**src/rtl/core_pkg.sv**
```systemverilog
`default_nettype none
// ============================================================================
// Module  : core_pkg
// Desc    : Shared types and constants for the 5-stage core control logic.
// Rev     : 1.0 - initial release
// ============================================================================
package core_pkg;

   typedef enum logic [1:0] {
      ST_RUN      = 2'd0,
      ST_MDU_WAIT = 2'd1,
      ST_MEM_WAIT = 2'd2
   } hz_state_t;

   localparam logic [4:0] REG_ZERO = 5'd0;

endpackage
`default_nettype wire

```
**src/rtl/hazard_ldu_detect.sv**
```systemverilog
`default_nettype none
// ============================================================================
// Module  : hazard_ldu_detect
// Desc    : Load-use compare between the load in EX and the sources read in ID.
// Rev     : 1.0 - initial release
// ============================================================================
module hazard_ldu_detect
   import core_pkg::*;
(
   input  logic       i_ex_mem_read,
   input  logic [4:0] i_ex_rd,
   input  logic [4:0] i_id_rs1,
   input  logic [4:0] i_id_rs2,
   input  logic       i_id_use_rs1,
   input  logic       i_id_use_rs2,
   output logic       o_ldu_hit
);

   logic w_rs1_hit;
   logic w_rs2_hit;

   assign w_rs1_hit = i_id_use_rs1 && (i_id_rs1 == i_ex_rd);
   assign w_rs2_hit = i_id_use_rs2 && (i_id_rs2 == i_ex_rd);

   // x0 never carries a real dependency
   assign o_ldu_hit = i_ex_mem_read && (i_ex_rd != REG_ZERO) && (w_rs1_hit || w_rs2_hit);

endmodule
`default_nettype wire

```
**src/rtl/hazard_ctrl.sv**
```systemverilog
`default_nettype none
// ============================================================================
// Module  : hazard_ctrl
// Desc    : Pipeline stall/flush sequencer with perf counters and memory timeout.
// Rev     : 1.0 - initial release
// ============================================================================
module hazard_ctrl
   import core_pkg::*;
#(
   parameter int MEM_TIMEOUT = 64,
   parameter int CNT_W       = 32
)(
   input  logic             clk,
   input  logic             rst,
   input  logic [4:0]       id_rs1,
   input  logic [4:0]       id_rs2,
   input  logic             id_use_rs1,
   input  logic             id_use_rs2,
   input  logic [4:0]       ex_rd,
   input  logic             ex_mem_read,
   input  logic             ex_br_taken,
   input  logic             ex_mdu_start,
   input  logic             mdu_done,
   input  logic             mem_req,
   input  logic             mem_ack,
   output logic             pc_hold,
   output logic             if_id_hold,
   output logic             if_id_flush,
   output logic             id_ex_hold,
   output logic             id_ex_flush,
   output logic             ex_mem_hold,
   output logic             mem_wb_flush,
   output logic [CNT_W-1:0] stall_cnt,
   output logic [CNT_W-1:0] flush_cnt,
   output logic             mem_err
);

   localparam int              TO_W      = (MEM_TIMEOUT > 2) ? $clog2(MEM_TIMEOUT) : 1;
   localparam logic [TO_W-1:0] c_to_last = TO_W'(MEM_TIMEOUT - 1);

   hz_state_t        r_state;
   hz_state_t        w_state_nxt;
   logic [TO_W-1:0]  r_to_cnt;
   logic             r_rst_d;
   logic [CNT_W-1:0] r_stall_cnt;
   logic [CNT_W-1:0] r_flush_cnt;
   logic             r_mem_err;

   logic w_live;
   logic w_to_hit;
   logic w_mem_wait;
   logic w_mdu_wait;
   logic w_ex_held;
   logic w_redirect;
   logic w_ldu_hit;
   logic w_ldu_stall;
   logic w_pc_hold;

   hazard_ldu_detect u_ldu (
      .i_ex_mem_read (ex_mem_read),
      .i_ex_rd       (ex_rd),
      .i_id_rs1      (id_rs1),
      .i_id_rs2      (id_rs2),
      .i_id_use_rs1  (id_use_rs1),
      .i_id_use_rs2  (id_use_rs2),
      .o_ldu_hit     (w_ldu_hit)
   );

   // Controls stay quiet in the reset cycle and the one after it
   assign w_live   = !rst && !r_rst_d;
   assign w_to_hit = (r_state == ST_MEM_WAIT) && !mem_ack && (r_to_cnt == c_to_last);

   // A timeout behaves like a forced ack: the wait ends and lower priorities apply
   assign w_mem_wait = w_live && !mem_ack &&
                       (((r_state == ST_MEM_WAIT) && !w_to_hit) ||
                        ((r_state == ST_RUN) && mem_req));
   assign w_mdu_wait = w_live && !w_mem_wait && !mdu_done &&
                       ((r_state == ST_MDU_WAIT) || ex_mdu_start);

   assign w_ex_held   = w_mem_wait || w_mdu_wait;
   assign w_redirect  = w_live && ex_br_taken && !w_ex_held;
   assign w_ldu_stall = w_live && w_ldu_hit && !w_ex_held && !w_redirect;
   assign w_pc_hold   = w_ex_held || w_ldu_stall;

   always_comb begin
      w_state_nxt = ST_RUN;
      if (w_mem_wait)
         w_state_nxt = ST_MEM_WAIT;
      else if (w_mdu_wait)
         w_state_nxt = ST_MDU_WAIT;
   end

   always_ff @(posedge clk) begin
      r_rst_d <= rst;
      if (rst) begin
         r_state     <= ST_RUN;
         r_to_cnt    <= '0;
         r_stall_cnt <= '0;
         r_flush_cnt <= '0;
         r_mem_err   <= 1'b0;
      end else begin
         r_state <= w_state_nxt;
         if ((r_state == ST_MEM_WAIT) && (w_state_nxt == ST_MEM_WAIT))
            r_to_cnt <= r_to_cnt + TO_W'(1);
         else
            r_to_cnt <= '0;
         if (w_pc_hold)
            r_stall_cnt <= r_stall_cnt + CNT_W'(1);
         if (w_redirect)
            r_flush_cnt <= r_flush_cnt + CNT_W'(1);
         if (w_live && w_to_hit)
            r_mem_err <= 1'b1;
      end
   end

   assign pc_hold      = w_pc_hold;
   assign if_id_hold   = w_pc_hold;
   assign if_id_flush  = w_redirect;
   assign id_ex_hold   = w_ex_held;
   assign id_ex_flush  = w_redirect || w_ldu_stall;
   assign ex_mem_hold  = w_mem_wait;
   assign mem_wb_flush = w_mem_wait;
   assign stall_cnt    = r_stall_cnt;
   assign flush_cnt    = r_flush_cnt;
   assign mem_err      = r_mem_err;

endmodule
`default_nettype wire

```
**config.mk**
```make
export PLATFORM = asap7
export DESIGN_NAME = hazard_ctrl
export DESIGN_NICKNAME = d
export VERILOG_FILES = /design/src/rtl/core_pkg.sv /design/src/rtl/hazard_ldu_detect.sv /design/src/rtl/hazard_ctrl.sv
export SDC_FILE = /design/constraint.sdc
export NUM_CORES = 1
export LEC_CHECK = 0
export BUFFER_PORTS_ARGS = -buffer_cell BUFx2_ASAP7_75t_R
export CAP_MARGIN = 10
export CELL_PAD_IN_SITES_DETAIL_PLACEMENT = 0
export CELL_PAD_IN_SITES_GLOBAL_PLACEMENT = 1
export CORE_AREA = 1.5 1.5 13.8 14
export CORNER = TC
export CTS_CLUSTER_SIZE = 8
export DETAILED_ROUTE_END_ITERATION = 8
export DIE_AREA = 0 0 15.3 15.5
export GPL_TIMING_DRIVEN = 0
export PLACE_DENSITY_LB_ADDON = 0.05
export REMOVE_ABC_BUFFERS = 1
export SYNTH_ARGS = -nofsm -noshare
export SYNTH_HDL_FRONTEND = slang
export SYNTH_SLANG_ARGS = --single-unit
```
**constraint.sdc**
```tcl
# times in ps, capacitances in fF
create_clock -name clk -period 360 [get_ports clk]
set_input_delay 72 -clock clk [delete_from_list [all_inputs] [get_ports clk]]
set_output_delay 72 -clock clk [all_outputs]
set_load 5 [all_outputs]
```
==> summary.txt, run 1 <==
Clock tree
  • Clk pin slew, worst setup/hold paths: about 25 ps
  • Max Root-Sink Buffers: 2
  • Worst skew pair latency: roughly 65 ps
  • Number of hold-repair buffers added at the cts stage: 0
  • CTS tree: done
  • Num Clock Sinks: 74
  • Clock buffer count from CTS: 9
  • H-Tree Depth: 3
  • Root Buffer: BUFx4

Synthesis
  • Mapped Cells: around 460
  • #FFs+latches synth: 74
  • Synth warnings: 1
  • XOR/XNOR Fraction of Synth Area: under 10%
  • Compound-Gate Fraction of Synth Area: 14.96%
  • Synthesized-area fraction occupied by and/or/nand/nor cells: roughly 29%
  • Synth unique cells: 29
  • Sequential area share after synthesis: 37.59%
  • Top-area cell type share of the netlist area: between 30% and 40%
  • Syn avg cell area: around 0.12 sq um
  • Synth async-reset ratio: 0%
  • Synth top area cells: DFFHQNx1 (38%), OR3x1 (6.7%), INVx1 (5.9%)
  • Cell Area, Synth: 57.40 sq um
  • Ys flop type: DFFHQNx1
  • Adder-cell area share of the yosys netlist: 0%
  • Top cell type by total area after synthesis: DFFHQNx1
  • Largest family of logic cells by synthesized area: simple AND/OR/NAND/NOR gates

Die
  • Site row count: 45
  • Chip height: approximately 16 microns
  • Width of the die: about 15 microns
  • Core box area: between 100 and 150 sq um
  • Die ar.: 237.2 sq um
  • Starting Density: between 30% and 40%
  • # IOs: 97

Placement
  • GPL Wtd Cong: about 0.52
  • Pre-CTS setup slack: -240.9 ps
  • Placed insts: about 630
  • DP HPWL: roughly 920 microns
  • Input/output buffers: 96

Worst setup path
  • Reg-to-Reg Start: r_to_cnt[0]
  • Crit-path cells: OR5x1 > OR5x1 > AO33x2 > BUFx6f > BUFx6f > AOI21x1 > BUFx3
  • R2R Path End: flush_cnt[28]
  • Peak per-stage delay on the critical path: about 57 ps
  • Critical path buffers and inverters: 3
  • Worst Setup Start Kind: register
  • Cell family with most CP delay: simple AND/OR/NAND/NOR gates
  • FF-to-FF path depth: 10
  • Slowest CP cell: DFFHQNx1
  • CP max FO: 3
  • Worst EP required: 288 ps
  • Crit path from: r_to_cnt[0]
  • Critical Path AT: about 360 ps
  • Crit Path Class: register to output pin
  • Critical path capture point type: output pin
  • Flop-to-flop setup slack: -33 ps

GRT
  • Pin count of the biggest net entering global routing: 31
  • Vias in the first global route: 4346
  • Aggregate global routing overflow: 0
  • Gr usage total: under 10%
  • First-pass GRT wire length: ~2200 microns

Power and ir drop
  • Leakage: 80.16 nW
  • Cell Pwr Density: between 6000 and 7000 nW/um^2
  • VDD IR max: 2912 uV

Layout
  • Share of post-route cells with drive strength above 1: a little over two fifths
  • N_diodes: 0
  • Commonest non-fill, non-tap cells in the layout: BUFx2 (88), INVx1 (75), DFFHQNx1 (74)
  • Area growth syn-to-layout: 29.11%
  • Nets: 610
  • Most common cell after layout, fill and taps aside: BUFx2
  • Final cell count without fillers: 680

Drt
  • 1st-iter DRT viols: 117
  • Via/cell ratio: about 6.6
  • Total wire length: approximately 1400 microns
  • M3 WL: around 640 microns
  • WL/cell: 2.007 microns
  • Number of routed nets with antenna violations: 0
  • M2 WL: around 540 microns
  • M4 Wirelength: 97 microns
  • First-pass DRT Iterations: 3
  • Via count: ~4500
  • DRC: 0

STA
  • Layout Skew: 3.929 ps
  • Actual slew at the worst max-slew pin: ~110 ps
  • Slew Limit Fails: 0
  • Max Freq: between 2000 and 2500 MHz
  • Slew margin rel.: 66.92%
  • Endpoints failing hold: 0
  • Final Setup Violations: 35
  • Min Tclk post-route: roughly 430 ps
  • RSZ-0062 raised after global routing: yes
  • Setup WS post-layout: -67.05 ps
  • Fin crit share: 118.6%

Outcome
  • Failing checks: negative setup slack
  • Status: finished with violations

Hold path
  • Hold path endpoint: r_rst_d
  • Hold Path Cell Cnt: 1
  • HP Start: rst
  • Worst min-delay path class: primary input to register

Run
  • Maximum Capacitance Violations: 0
==> cell type report <==
cell class              instances  area (sq um)
multi-input cells             288         31.11
fillers                       870         74.82
inverters                      78         3.660
well taps                      90         2.624
clock inverters                 3        0.2479
repair buffers                133         12.63
repair inverters                1       0.05832
clock buffers                  13         2.202
flip-flops and latches         74         21.58
==> how the worst max path moves through the flow <==
stage,end,slack (ps),cells after the start
after global placement,if_id_hold,-535,7
final,id_ex_flush,-67,7
after CTS,id_ex_flush,-71,7
after detailed placement,pc_hold,-241,8
after global routing,if_id_hold,-78,7
after floorplan,stall_cnt[18],-307,7
==> routing by layer <==
metal	up-vias	share of wire, %	track usage, %
M7	-	0	0
M6	0	0	0
M5	0	5.9	3.290
M4	80	7.1	2.658
M3	218	47	13.98
M2	2392	40	15.22
M1	1812	-	-
==> power breakdown <==
group	internal, mW	switching (mW)	leakage [nW]
sequential	0.243	0.000902	16.2
combinational	0.0257	0.0245	60.6
clock	0.127	0.0946	3.40
total	0.396	0.120	80.2
==> synthesized netlist by cell type, drive strengths merged (9+ instances only) <==
library cell and number:
BUF 24, AND3 23, AOI21 18, OA211 9
OR5 17, XNOR2 29, OR3 44, INV 78
OR4 28, OR2 22, AND2 24, DFFHQN 74
AO21 11, OAI21 28
==> registers in the layout (all words and copies together) (netlist names) <==
| signal | flops |
|---|---|
| stall_cnt | 32 |
| r_state | 2 |
| mem_err | 1 |
| r_rst_d | 1 |
| r_to_cnt | 6 |
| flush_cnt | 32 |
==> what timing repair did <==
action                     4_1_cts  5_1_grt
hold endpoints to repair         0        0
setup buffers                   28        4
resized for setup               50       16
pin swaps                        8       13
setup endpoints to repair       70       53
cloned                           5        0
==> per-stage QoR <==
stage	util (%)	hold slack [ps]	setup TNS, ps	area (sq um)	power, mW
3_5_place_dp	44.32	57.31	-9315	66.00	0.2903
4_1_cts	49.15	28.38	-900.4	73.21	0.5173
2_1_floorplan	-	54.05	-10517	55.49	0.2753
6_report	49.76	31.77	-851.0	74.11	0.5156
5_1_grt	49.76	27.19	-1207	74.11	0.5285
3_3_place_gp	43.72	57.04	-23628	65.11	0.2871
==> cells by family (layout without fill, tap and decap cells) <==
| family | Yosys count | count (layout) |
|---|---|---|
| XOR/XNOR | 31 | 31 |
| buffers and inverters | 102 | 228 |
| flip-flops | 74 | 74 |
| AND/OR/NAND/NOR | 179 | 179 |
| AO/OA/AOI/OAI | 76 | 78 |
(Power assumes the default switching activity.)
==> run 2: changes to the inputs <==
CELL_PAD_IN_SITES_DETAIL_PLACEMENT = 1   (was 0)
CORE_AREA = 1 1 12.7 12.9   (was 1.5 1.5 13.8 14)
DIE_AREA = 0 0 13.7 13.9   (was 0 0 15.3 15.5)
clock period = 460 ps   (was 360 ps; I/O delays follow)
==> run 2 against run 1 <==
  * The flow now finishes without violations
  * Clock power shrank 51%
  * Sequential share of layout area is 1.7 points higher
  * Cell area shrank 5.7%
  * Worst setup slack better by 78 ps
  * Clock skew grew 0.22 ps
  * Combinational power shrank 35%
  * First-iteration DRC count shrank 39%
  * Register-to-register slack better by 75 ps
  * Global-route usage rose by 0.90 points
  * Critical path type unchanged
  * Largest cell class unchanged
  * Highest routed layer unchanged
==> summary.txt, run 2 (same netlist as run 1, synthesis figures left out) <==
Drt
  • Via/cell ratio: 6.739
  • First-pass DRT Iterations: 2
  • M4 Wirelength: around 84 microns
  • Total wire length: between 1000 and 1500 microns
  • WL/cell: 1.909 microns
  • DRC: 0
  • Via count: approximately 4400
  • Number of routed nets with antenna violations: 0
  • 1st-iter DRT viols: 71
  • M3 WL: 619 microns
  • M2 WL: between 400 and 500 microns

Layout
  • Commonest non-fill, non-tap cells in the layout: BUFx2 (94), INVx1 (75), DFFHQNx1 (74)
  • Finished Core Util: between 50% and 60%
  • Nets: slightly below 600
  • Area growth syn-to-layout: 21.79%
  • Fillers: roughly 1000
  • Design area: 69.91 sq um
  • N_diodes: 0
  • Share of post-route cells with drive strength above 1: between 30% and 40%
  • Most common cell after layout, fill and taps aside: BUFx2

Die
  • Die ar.: ~190 sq um
  • Starting Density: a little over two fifths
  • Core box area: between 100 and 150 sq um
  • Width of the die: roughly 14 microns
  • Chip height: 13.90 microns
  • # IOs: 97
  • Site row count: 43

STA
  • Slew margin rel.: roughly 67%
  • RSZ-0062 raised after global routing: yes
  • Min Tclk post-route: about 450 ps
  • Final Setup Violations: 0
  • Slew Limit Fails: 0
  • Actual slew at the worst max-slew pin: about 110 ps
  • Setup TNS: 0 ps
  • Max Freq: 2228 MHz
  • Setup WS post-layout: 11.17 ps
  • Fin crit share: 97.57%
  • Endpoints failing hold: 0
  • Layout Skew: ~4.2 ps

Power and ir drop
  • Clock share of power: approximately a third
  • Sw Pwr: 0.07970 mW
  • Seq pwr share: between 50% and 60%
  • Leakage: 70.56 nW
  • VDD IR max: 1489 uV
  • Switch share: a little under a quarter
  • Comb power frac: under 10%
  • Total internal power: roughly 0.25 mW
  • Cell Pwr Density: about 4800 nW/um^2

Outcome
  • Status: finished, final reports clean

Clock tree
  • Max Root-Sink Buffers: 2
  • Clk pin slew, worst setup/hold paths: 20 ps
  • Number of hold-repair buffers added at the cts stage: 0
  • Clock buffer count from CTS: 9
  • CTS tree: done
  • Num Clock Sinks: 74
  • Root Buffer: BUFx4
  • Worst skew pair latency: between 60 and 70 ps
  • H-Tree Depth: 3

Worst setup path
  • CP max FO: 15
  • Worst EP required: between 300 and 400 ps
  • Critical path capture point type: output pin
  • Worst Setup Start Kind: register
  • Crit Path Class: register to output pin
  • Critical Path AT: about 360 ps

GRT
  • Vias in the first global route: about 4400
  • Gr usage total: slightly above 8%
  • Pin count of the biggest net entering global routing: 34
  • Aggregate global routing overflow: 0
  • First-pass GRT wire length: 2019 microns

Placement
  • Post-DP Area: between 60 and 70 sq um
  • Input/output buffers: 96
  • DP HPWL: 903 microns
  • Pre-CTS setup slack: -143.9 ps
  • GPL Wtd Cong: approximately 0.53

Run
  • Maximum Capacitance Violations: 0

Hold path
  • Worst min-delay path class: primary input to register
==> run 2: changes by cell type in the layout (fill, tap and decap cells not counted), moves of 3 or more <==
cell | previous run | this run
INVx3 | 3 | 0
BUFx4f | 0 | 4
BUFx6f | 16 | 4
BUFx2 | 88 | 94
BUFx12f | 5 | 0
==> run 2: final timing paths <==
kind	start	end	slack, ps	depth (start not counted)
max	r_to_cnt[1]	if_id_hold	11	7
min	rst	r_rst_d	41	1
max reg2reg	stall_cnt[2]	stall_cnt[29]	42	6
min reg2reg	flush_cnt[10]	flush_cnt[10]	57	1
==> run 2: area by class of cell <==
class | count | area, sq um | share of cell area (%)
multi-input combinational | 287 | 30.72 | 43.94
tap | 86 | 2.508 | 3.587
inverter | 78 | 3.805 | 5.443
clock buffer | 13 | 1.298 | 1.856
timing repair buffer | 121 | 10.00 | 14.31
sequential | 74 | 21.58 | 30.87
==> run 2: power groups by stage <==
stage	Sequential (mW)	Clock [mW]	Combinational [mW]
floorplan	0.199	0	0.0166
global placement	0.199	0	0.0256
detailed placement	0.199	0	0.0285
CTS	0.191	0.112	0.0308
global route	0.191	0.117	0.0340
finish	0.191	0.109	0.0326
==> run 2: stage by stage <==
step,power [mW],hold WS (ps),cells
5_1_grt,0.3416,37.34,659
2_1_floorplan,0.2155,54.05,438
6_report,0.3326,41.45,659
3_3_place_gp,0.2245,56.56,620
3_5_place_dp,0.2275,56.77,625
4_1_cts,0.3333,39.46,646
==> run 2: per-layer routing <==
layer  up-vias  part of all wire, %  track usage (%)
M7           -                    0                0
M6           0                    0                0
M5           0                  5.1            3.519
M4          72                  6.7            2.483
M3         211                   49            16.60
M2        2383                   39            16.91
M1        1775                    -                -
==> run 2: critical path, stage by stage, from the launching register on <==
cell	delay (ps)
DFFHQNx1	55
OR5x1	54
OR5x1	53
AO33x2	49
AOI21x1	17
BUFx10	26
CKINVDCx8	13
BUFx4f	24
==> run 2: timing repair <==
item	CTS	global route
cloned	1	0
pin swaps	3	3
resized for setup	19	3
hold endpoints to repair	0	0
setup buffers	7	13
setup endpoints to repair	27	3
==> run 3: changes to the inputs <==
CORE_AREA = 1 1 12.3 12.5   (was 1 1 12.7 12.9)
DIE_AREA = 0 0 13.3 13.5   (was 0 0 13.7 13.9)
clock period = 528 ps   (was 460 ps; I/O delays follow)
==> run 3 against run 2 <==
  * Register-to-register slack better by 65 ps
  * Worst setup slack better by 15 ps
  * Global-route usage is 0.57 points higher
  * Die area shrank 5.7%
  * Cell area down 2.0%
  * Highest routed layer unchanged
==> summary.txt, run 3 (same netlist as run 1, synthesis figures left out) <==
Outcome
  • Status: finished, final reports clean

Layout
  • FF/Latch Area: about 22 sq um
  • Finished Core Util: between 50% and 60%
  • Share of post-route cells with drive strength above 1: 37.68%
  • Nets: 580
  • Fillers: 935
  • Area growth syn-to-layout: 19.31%
  • Commonest non-fill, non-tap cells in the layout: BUFx2 (95), INVx1 (76), DFFHQNx1 (74)
  • N_diodes: 0
  • Most common cell after layout, fill and taps aside: BUFx2
  • Area of the multi-input gates: between 30 and 40 sq um

Die
  • Chip height: around 14 microns
  • Die ar.: approximately 180 sq um
  • Width of the die: about 13 microns
  • # IOs: 97
  • Site row count: 42
  • Starting Density: a little under half
  • Core box area: about 130 sq um

STA
  • Min Hold Slack: between 50 and 60 ps
  • Actual slew at the worst max-slew pin: about 100 ps
  • Slew margin rel.: ~70%
  • Fin crit share: a little over nine tenths
  • Setup WS post-layout: roughly 26 ps
  • Final Setup Violations: 0
  • Layout Skew: roughly 4 ps
  • Endpoints failing hold: 0
  • RSZ-0062 raised after global routing: no
  • Max Freq: ~2000 MHz
  • Min Tclk post-route: approximately 500 ps
  • Setup TNS: 0 ps
  • Slew Limit Fails: 0

Worst setup path
  • Crit Path Class: primary input to output pin
  • Flop-to-flop setup slack: approximately 110 ps
  • R2R Path End: stall_cnt[29]
  • FF-to-FF path depth: 6
  • Worst Setup Start Kind: primary input
  • CP max FO: 28
  • Crit-path cells: BUFx3 > INVx5 > AND4x1 > AO33x2 > BUFx3 > OR2x2 > INVx1 > BUFx2
  • Worst EP required: 422 ps
  • Reg-to-Reg Start: stall_cnt[2]
  • Critical Path AT: between 300 and 400 ps
  • Critical path capture point type: output pin
  • Slowest CP cell: AO33x2
  • Peak per-stage delay on the critical path: 50 ps
  • CP most frequent cell: BUFx3

Clock tree
  • Num Clock Sinks: 74
  • Root Buffer: BUFx4
  • Number of hold-repair buffers added at the cts stage: 0
  • Clk pin slew, worst setup/hold paths: roughly 25 ps
  • Clock buffer count from CTS: 9
  • Worst skew pair latency: 64 ps
  • H-Tree Depth: 3
  • CTS tree: done
  • Max Root-Sink Buffers: 2

Power and ir drop
  • Cell Pwr Density: around 4700 nW/um^2
  • VDD IR max: 2645 uV
  • Leakage: between 60 and 70 nW
  • Pwr Total: about 0.32 mW

Drt
  • Via/cell ratio: 6.772
  • 1st-iter DRT viols: 79
  • M2 WL: between 400 and 500 microns
  • Via count: approximately 4400
  • WL/cell: between 1.5 and 2 microns
  • M3 WL: between 600 and 700 microns
  • First-pass DRT Iterations: 2
  • Total wire length: roughly 1200 microns
  • Highest Signal Layer: M5
  • Number of routed nets with antenna violations: 0
  • M4 Wirelength: roughly 66 microns
  • DRC: 0

Hold path
  • Worst min-delay path class: register to register
  • HP Start: flush_cnt[10]
  • Hold path endpoint: flush_cnt[10]
  • Hold Path Cell Cnt: 1

GRT
  • Aggregate global routing overflow: 0
  • Vias in the first global route: about 4400
  • Pin count of the biggest net entering global routing: 29
  • Gr usage total: 8.664%
  • First-pass GRT wire length: between 2000 and 2500 microns

Run
  • Maximum Capacitance Violations: 0

Placement
  • GPL Wtd Cong: roughly 0.5
  • Input/output buffers: 96
  • DP HPWL: around 910 microns
  • Pre-CTS setup slack: -137.9 ps
-- run 3: cell types whose count changed in the layout (fill, tap and decap cells not counted), sizes merged --
| cell | before | now |
|---|---|---|
| BUF | 134 | 119 |
| CKINVDC | 1 | 0 |
| INV | 77 | 80 |
-- run 3: timing repair --
item,CTS,global route
setup buffers,5,0
hold endpoints to repair,0,0
pin swaps,2,0
gates resized for setup,4,1
setup endpoints to repair,5,1
gates cloned,1,0
-- run 3: how the worst max path moves through the flow --
stage,depth (start not counted),startpoint,end,slack (ps)
6_report,8,rst,if_id_flush,26
5_1_grt,7,r_to_cnt[2],pc_hold,10
4_1_cts,8,rst,if_id_hold,13
3_5_place_dp,8,rst,if_id_hold,-138
3_3_place_gp,7,rst,if_id_hold,-426
2_1_floorplan,5,rst,if_id_hold,-193
-- run 3: layout make-up --
cell class	instances	area share, %
clock buffers	14	2.789
clock inverters	2	0.2129
inverters	78	5.110
multi-input cells	287	44.73
flip-flops and latches	74	31.51
well taps	84	3.577
repair buffers	105	12.07
-- run 3: power by group --
group / internal [mW] / leakage (nW) / switching, mW
Combinational: 0.0110 / 48.7 / 0.0144
Clock: 0.0691 / 2.66 / 0.0609
Sequential: 0.165 / 16.2 / 0.000621
-- run 3: critical path, delay by kind of cell --
kind	cells	cell delay, ps
AND/OR/NAND/NOR	2	79
AO/OA/AOI/OAI	1	50
buffers and inverters	5	154
-- run 3: per-layer routing --
metal | vias to the layer above | GRT usage, %
M7 | - | 0
M6 | 0 | 0
M1 | 1744 | -
M3 | 188 | 18.20
M2 | 2348 | 17.33
M5 | 0 | 3.994
M4 | 81 | 2.780
-- run 3: metrics by stage --
stage	instances	area (sq um)
global route	644	68.48
floorplan	438	55.49
detailed placement	622	65.77
CTS	644	68.47
finish	644	68.48
global placement	618	64.94
